**src/rtl/note_recorder.sv**
```systemverilog
`default_nettype none
// ============================================================================
// Module      : note_recorder
// Description : Records live note keys, octave flags and hold times into an
//               event buffer and replays them to the music stage. In IDLE and
//               RECORD the live keys pass through; in PLAY stored events drive
//               the outputs.
// Revision    : 1.0 - initial release
// ============================================================================
module note_recorder #(
    parameter int CLK_HZ  = 100_000_000,
    parameter int TICK_MS = 10,
    parameter int DEPTH   = 64,
    parameter int DUR_W   = 8
) (
    input  logic                     clk,
    input  logic                     reset,
    input  logic                     rec_en,
    input  logic                     play_en,
    input  logic [6:0]               notes_in,
    input  logic                     higher_in,
    input  logic                     lower_in,
    output logic [6:0]               notes_out,
    output logic                     higher_out,
    output logic                     lower_out,
    output logic [1:0]               state,
    output logic [$clog2(DEPTH):0]   count,
    output logic                     full
);
    localparam int C_TICK_CYC = CLK_HZ / 1000 * TICK_MS;
    localparam int C_TW       = (C_TICK_CYC > 1) ? $clog2(C_TICK_CYC) : 1;
    localparam int C_AW       = $clog2(DEPTH);
    localparam int C_CW       = C_AW + 1;
    localparam int C_EW       = 9 + DUR_W;
    localparam logic [DUR_W-1:0] C_DMAX     = '1;
    localparam logic [C_CW-1:0]  C_DEPTH    = C_CW'(DEPTH);
    localparam logic [C_TW-1:0]  C_TICK_END = C_TW'(C_TICK_CYC - 1);

    typedef enum logic [1:0] {
        S_IDLE = 2'b00,
        S_REC  = 2'b01,
        S_PLAY = 2'b10
    } state_t;

    state_t            r_state;
    logic [10:0]       r_sync1;
    logic [10:0]       r_sync2;
    logic              r_rec_prev;
    logic              r_play_prev;
    logic [C_TW-1:0]   r_tick_cnt;
    logic [C_CW-1:0]   r_count;
    logic              r_full;
    logic [8:0]        r_cur;
    logic [DUR_W-1:0]  r_dur;
    logic [C_AW-1:0]   r_rd;
    logic [8:0]        r_ent;
    logic [DUR_W-1:0]  r_rem;
    logic [C_EW-1:0]   r_mem [DEPTH];
    logic [C_EW-1:0]   r_rd_data;

    logic              w_rec_s;
    logic              w_play_s;
    logic [8:0]        w_tuple;
    logic              w_rec_rise;
    logic              w_rec_fall;
    logic              w_play_rise;
    logic              w_play_fall;
    logic              w_tick;
    logic              w_same;
    logic              w_extend;
    logic              w_replace;
    logic              w_we;
    logic              w_last;
    logic              w_count_hits_full;
    logic [C_AW-1:0]   w_raddr;
    logic [C_AW-1:0]   w_waddr;
    logic [C_EW-1:0]   w_wdata;

    // Synchronised copies: {rec_en, play_en, notes, higher, lower}
    assign w_rec_s     = r_sync2[10];
    assign w_play_s    = r_sync2[9];
    assign w_tuple     = r_sync2[8:0];
    assign w_rec_rise  = w_rec_s & ~r_rec_prev;
    assign w_rec_fall  = ~w_rec_s & r_rec_prev;
    assign w_play_rise = w_play_s & ~r_play_prev;
    assign w_play_fall = ~w_play_s & r_play_prev;

    assign w_tick    = (r_state != S_IDLE) && (r_tick_cnt == C_TICK_END);
    assign w_same    = (w_tuple == r_cur);
    assign w_extend  = w_same && (r_dur != C_DMAX);
    assign w_replace = !w_same && (r_dur == '0);

    // Playback prefetches the entry after the current one so it is ready at the next boundary
    assign w_raddr = (r_state == S_PLAY) ? (r_rd + C_AW'(1)) : '0;
    assign w_waddr = r_count[C_AW-1:0];
    assign w_wdata = {r_cur, r_dur};
    assign w_last  = (({1'b0, r_rd} + C_CW'(1)) == r_count);
    assign w_count_hits_full = ((r_count + C_CW'(1)) == C_DEPTH);

    assign state = r_state;
    assign count = r_count;
    assign full  = r_full;

    // Buffer write request: flush on record stop, or close the current event on a tick
    always_comb begin
        w_we = 1'b0;
        if (r_state == S_REC) begin
            if (w_rec_fall) begin
                w_we = (r_dur != '0) && (r_count < C_DEPTH);
            end else if (w_tick) begin
                w_we = !w_extend && !w_replace;
            end
        end
    end

    // Two-stage synchronisers and edge-detect history for all switch inputs
    always_ff @(posedge clk or negedge reset) begin
        if (!reset) begin
            r_sync1     <= '0;
            r_sync2     <= '0;
            r_rec_prev  <= 1'b0;
            r_play_prev <= 1'b0;
        end else begin
            r_sync1     <= {rec_en, play_en, notes_in, higher_in, lower_in};
            r_sync2     <= r_sync1;
            r_rec_prev  <= w_rec_s;
            r_play_prev <= w_play_s;
        end
    end

    // Event buffer: one write and one registered read per cycle, write-first on collision
    always_ff @(posedge clk) begin
        if (w_we) begin
            r_mem[w_waddr] <= w_wdata;
        end
        r_rd_data <= (w_we && (w_waddr == w_raddr)) ? w_wdata : r_mem[w_raddr];
    end

    // Record/playback controller with registered music-stage outputs
    always_ff @(posedge clk or negedge reset) begin
        if (!reset) begin
            r_state    <= S_IDLE;
            r_tick_cnt <= '0;
            r_count    <= '0;
            r_full     <= 1'b0;
            r_cur      <= '0;
            r_dur      <= '0;
            r_rd       <= '0;
            r_ent      <= '0;
            r_rem      <= '0;
            notes_out  <= '0;
            higher_out <= 1'b0;
            lower_out  <= 1'b0;
        end else begin
            if (r_state == S_IDLE || w_tick) begin
                r_tick_cnt <= '0;
            end else begin
                r_tick_cnt <= r_tick_cnt + C_TW'(1);
            end

            if (r_state == S_PLAY) begin
                {notes_out, higher_out, lower_out} <= r_ent;
            end else begin
                {notes_out, higher_out, lower_out} <= w_tuple;
            end

            if (w_we) begin
                r_count <= r_count + C_CW'(1);
                if (w_count_hits_full) begin
                    r_full <= 1'b1;
                end
            end

            case (r_state)
                S_IDLE: begin
                    if (w_rec_rise) begin
                        r_state    <= S_REC;
                        r_count    <= '0;
                        r_full     <= 1'b0;
                        r_cur      <= w_tuple;
                        r_dur      <= '0;
                        r_tick_cnt <= '0;
                    end else if (w_play_rise && (r_count != '0) && !w_rec_s) begin
                        r_state    <= S_PLAY;
                        r_rd       <= '0;
                        r_ent      <= r_rd_data[C_EW-1:DUR_W];
                        r_rem      <= r_rd_data[DUR_W-1:0];
                        r_tick_cnt <= '0;
                    end
                end
                S_REC: begin
                    if (w_rec_fall) begin
                        r_state    <= S_IDLE;
                        r_tick_cnt <= '0;
                    end else if (w_tick) begin
                        if (w_extend) begin
                            r_dur <= r_dur + DUR_W'(1);
                        end else if (w_replace) begin
                            r_cur <= w_tuple;
                        end else begin
                            r_cur <= w_tuple;
                            r_dur <= DUR_W'(1);
                            if (w_count_hits_full) begin
                                r_state    <= S_IDLE;
                                r_tick_cnt <= '0;
                            end
                        end
                    end
                end
                S_PLAY: begin
                    if (w_play_fall) begin
                        r_state    <= S_IDLE;
                        r_tick_cnt <= '0;
                    end else if (w_tick) begin
                        if (r_rem <= DUR_W'(1)) begin
                            if (w_last) begin
                                r_state    <= S_IDLE;
                                r_tick_cnt <= '0;
                            end else begin
                                r_rd  <= r_rd + C_AW'(1);
                                r_ent <= r_rd_data[C_EW-1:DUR_W];
                                r_rem <= r_rd_data[DUR_W-1:0];
                            end
                        end else begin
                            r_rem <= r_rem - DUR_W'(1);
                        end
                    end
                end
                default: begin
                    r_state <= S_IDLE;
                end
            endcase
        end
    end

endmodule
`default_nettype wire

```
**config.mk**
```make
export PLATFORM = asap7
export DESIGN_NAME = note_recorder
export DESIGN_NICKNAME = d
export VERILOG_FILES = /design/src/rtl/note_recorder.sv
export SDC_FILE = /design/constraint.sdc
export NUM_CORES = 1
export LEC_CHECK = 0
export BUFFER_PORTS_ARGS = -buffer_cell BUFx2_ASAP7_75t_R
export CORE_UTILIZATION = 30
export CORNER = BC
export CTS_CLUSTER_DIAMETER = 5
export CTS_CLUSTER_SIZE = 10
export DETAILED_ROUTE_END_ITERATION = 7
export GPL_TIMING_DRIVEN = 0
export PLACE_DENSITY = 0.46
export SLEW_MARGIN = 20
export SYNTH_ARGS = -nofsm -noshare
export SYNTH_HDL_FRONTEND = slang
export SYNTH_SLANG_ARGS = --single-unit
```
**constraint.sdc**
```tcl
# times in ps, capacitances in fF
create_clock -name clk -period 380 [get_ports clk]
set_clock_uncertainty 20 [all_clocks]
set_input_delay 38 -clock clk [delete_from_list [all_inputs] [get_ports clk]]
set_output_delay 38 -clock clk [all_outputs]
set_load 1 [all_outputs]
```
==> implementation parameters <==
Parameter                              Value

Critical path
  Worst-case register-to-register setup slack    -2 ps
  R2R depth    11
  Classification of the worst setup path    flop to flop
  Category of the worst setup path capture point    flop
  CP peak stage delay    48 ps
  Crit path capture    r_mem[47][8]$_DFFE_PP_
  Slowest CP cell    OR5x2_ASAP7_75t_R
  Largest driver fanout on the critical path    10
  Arrival time of data at the critical path endpoint    441 ps
  Critical register-to-register path startpoint    r_dur[7]$_DFFE_PN0P_
  Critical path buffers and inverters    5
  Cell-by-cell listing of the critical path    BUFx2 -> INVx3 -> AND5x2 -> OR5x2 -> AO31x2 -> BUFx3 -> AND3x1 -> BUFx2 -> BUFx3 -> NAND2x1 -> OA21x2
  Worst path depth    11
  Crit Reg-Reg Endpoint    r_mem[47][8]$_DFFE_PP_
  Crit path required time    439 ps
  Delay-heaviest family, CP    buffers and inverters
  Start point of the critical path    r_dur[7]$_DFFE_PN0P_
  Kind of start point of the critical path    flop

Clock tree
  Maximum clock insertion buffer count    3
  Number of buffers created by CTS    212
  Clock slew seen by the registers of the worst setup and hold paths    around 9.1 ps
  Root buf cell    BUFx16f_ASAP7_75t_R
  Worst-skew pair later-pin latency    112 ps
  CTS tree    done
  Number of sinks handled by clock tree synthesis    1197
  Maximum level of the CTS H-tree    4

Synth
  Seq cells post-synth    1197
  Cell with the most instances after synthesis    NAND2x1_ASAP7_75t_R
  Portion of synthesized cell area occupied by the leading cell type    0.383
  Ys flop type    DFFHQNx1_ASAP7_75t_R
  Count of distinct cell types in the synthesized netlist    45
  Sequential share of the synthesized area    0.430
  Count of warnings emitted by yosys    1
  Dominant cell type by area after synthesis    DFFHQNx1_ASAP7_75t_R
  Synth top area cells    DFFHQNx1_ASAP7_75t_R (38%), NAND2x1_ASAP7_75t_R (12%), OA21x2_ASAP7_75t_R (7.6%), OA211x2_ASAP7_75t_R (7.6%), AOI21x1_ASAP7_75t_R (7.1%)
  Proportion of register bits with asynchronous set or reset after synthesis    0.0860
  Number of standard cells after synthesis    6321
  Post-Syn Area per Cell    0.132 um^2
  Netlist area before placement    833 um^2
  Commonest cells in the netlist    NAND2x1_ASAP7_75t_R (1181), DFFHQNx1_ASAP7_75t_R (1094), OA21x2_ASAP7_75t_R (624)

Global routing
  Largest net degree at the start of global routing    40
  Via count of the first global-routing pass    53400
  Wire length of the first global-routing pass    about 44000 um
  Remaining global-route overflow    0
  Gr usage total    0.132

Die
  Number of core rows    194
  IO Pins    32
  Chip Width    roughly 55 um
  Core region area    2760 um^2
  Effective utilization at floorplan    0.302
  Height of the die    54.7 um
  Total Die Area    2990 um^2

STA
  PnR worst setup slack    -2.10 ps
  Setup total negative slack    -5.50 ps
  Slew at the pin closest to its max-slew limit    165 ps
  Setup violators final    6
  Setup repair after global routing missed its margin    false
  Hold violation count in the final report    0
  Post-Route Hold Slack    a little over 9 ps
  Maximum operating frequency    roughly 2.6 GHz
  Minimum clock period    382 ps
  Final max-slew violation count    0
  Final worst-path cycle share    1.01
  Rel. slew slack    0.483

Power
  Power share of the sequential group    0.256
  Lkg Pwr    785 nW
  P per Cell Area    19700 nW/um^2
  Part of the power in the clock network    0.647
  Fraction of power consumed by combinational cells    0.097
  Fraction of power spent switching nets    0.223
  Net switching power    4.37 mW
  Power Internal    roughly 15 mW
  IR drop worst, VDD    8.52 mV

Place
  Post-detail-place hpwl    26200 um
  Final weighted congestion of routability-driven global placement    0.667
  Count of input and output buffers    31
  Worst setup slack before clock tree synthesis    -18.8 ps

Flow run
  Number of maximum-capacitance constraint violations    0

Drt
  Average wire per standard cell    4.50 um
  Per-cell via count in the routed design    8.64
  TritonRoute pass-1 iters    6
  Routed length on M2    13000 um
  Overall routed net length    around 34000 um
  M3 layer wire length in the routed design    16300 um
  Routed M4 length    4100 um
  Vias    65400
  Remaining DRCs    0
  Initial DRC Count    1484
  Number of nets still failing antenna checks after routing    0

Final layout
  Layout Area Growth over Synthesis    19.8%
  Utilization of the core after routing    0.362
  Fraction of final layout cells sized beyond drive strength 1    0.438
  Final antenna diode count    0
  Nets    6807

Outcome
  Outcome    complete, but fails checks
  Violated checks    negative setup slack

Worst hold path
  Type of the worst min-delay path    flop to flop
[power by group through the flow]
stage | clock network, mW | logic [mW] | registers, mW
floorplan | 0 | 1.32 | 5.14
global placement | 0 | 1.82 | 5.16
detailed placement | 0 | 1.83 | 5.16
CTS | 12.7 | 1.86 | 5.03
global route | 13.0 | 1.93 | 5.03
finish | 12.7 | 1.90 | 5.03
[registers in the layout, summed over array words and instances (netlist names), named ones only]
name	flops
r_rec_prev	1
r_tick_cnt	20
lower_out	1
r_sync1	11
r_ent	9
r_rd	6
r_play_prev	1
count	7
notes_out	7
r_cur	9
full	1
r_sync2	11
state	2
higher_out	1
r_dur	8
r_rem	8
r_mem	1088
[per-stage QoR]
step                      std cells  cell area [um^2]  total power [mW]
after global routing           7565               998              19.9
final                          7565               998              19.6
after global placement         7038               857              6.98
after CTS                      7550               995              19.6
after floorplan                6423               838              6.46
after detailed placement       7040               858              6.98
[worst min path at each step]
stage | start | to | slack (ps) | depth (start not counted)
after floorplan | reset | count[0]$_DFF_PN0_ | 1 | 0
after global placement | r_sync1[9]$_DFF_PN0_ | r_sync2[9]$_DFF_PN0_ | 12 | 1
after detailed placement | r_sync1[6]$_DFF_PN0_ | r_sync2[6]$_DFF_PN0_ | 11 | 1
after CTS | notes_in[6] | r_sync1[8]$_DFF_PN0_ | 0.7 | 10
after global routing | r_sync1[3]$_DFF_PN0_ | r_sync2[3]$_DFF_PN0_ | 10 | 1
final | r_sync1[3]$_DFF_PN0_ | r_sync2[3]$_DFF_PN0_ | 9 | 1
[worst reg2reg max path, delay by kind of cell, from the launching register on]
kind                   cells  stage delay (ps)
and+or+nand+nor            4              125
DFF                        1               37
AOI/OAI and AO/OA          2               45
buffers and inverters      5              134
[cell type report]
type,count,area [um^2]
clock buffers,326,121
multi-input cells,3934,405
tie cells,103,4.51
clock inverters,75,8.65
plain buffers,572,44.6
repair buffers,157,12.2
well taps,584,17.0
inverters,617,27.1
fillers,12900,1760
flip-flops and latches,1197,358
[logic make-up after synthesis]
logic type | after synthesis | synth area share
xor gates and xnor gates | 36 | 0.00693
DFF | 1197 | 0.430
other | 1 | 0.0000525
AOI/OAI and AO/OA | 1922 | 0.262
and+or+nand+nor | 1976 | 0.215
buffers and inverters | 1189 | 0.0854
[per-layer routing]
| layer | up-vias | share of wire | GRT usage |
|---|---|---|---|
| M7 | - | 0 | 0 |
| M6 | 2 | 0.00068 | 0.000288 |
| M4 | 607 | 0.12 | 0.0603 |
| M1 | 22100 | - | - |
| M5 | 28 | 0.020 | 0.0192 |
| M2 | 37900 | 0.38 | 0.296 |
| M3 | 4663 | 0.48 | 0.268 |
[placed cells by master, fill, tap and decap left out, types with 23 or more instances in the layout]
master / netlist / layout
OA21x2_ASAP7_75t_R: 624 / 624
BUFx2_ASAP7_75t_R: 466 / 609
BUFx3_ASAP7_75t_R: 93 / 112
BUFx12_ASAP7_75t_R: 0 / 35
BUFx4f_ASAP7_75t_R: 3 / 37
OR3x1_ASAP7_75t_R: 38 / 38
OA33x2_ASAP7_75t_R: 128 / 128
BUFx24_ASAP7_75t_R: 0 / 246
NAND2x1_ASAP7_75t_R: 1181 / 1169
AND4x1_ASAP7_75t_R: 35 / 35
TIEHIx1_ASAP7_75t_R: 1 / 103
DFFASRHQNx1_ASAP7_75t_R: 103 / 103
AND2x2_ASAP7_75t_R: 487 / 487
OA211x2_ASAP7_75t_R: 545 / 545
AOI21x1_ASAP7_75t_R: 506 / 506
INVx3_ASAP7_75t_R: 0 / 34
AO33x2_ASAP7_75t_R: 30 / 30
AO21x1_ASAP7_75t_R: 60 / 60
DFFHQNx1_ASAP7_75t_R: 1094 / 1094
INVx1_ASAP7_75t_R: 617 / 616
XNOR2x2_ASAP7_75t_R: 23 / 23
AND3x1_ASAP7_75t_R: 130 / 129
[timing repair]
action / CTS / global route
hold endpoints to repair: 114 / 0
pin swaps: 1 / 6
setup buffers: 0 / 15
endpoints found under the setup margin: 809 / 259
gates cloned: 0 / 0
gates resized for setup: 16 / 29
hold buffers: 109 / 0
Note: power is estimated with default switching activity, not from simulation.
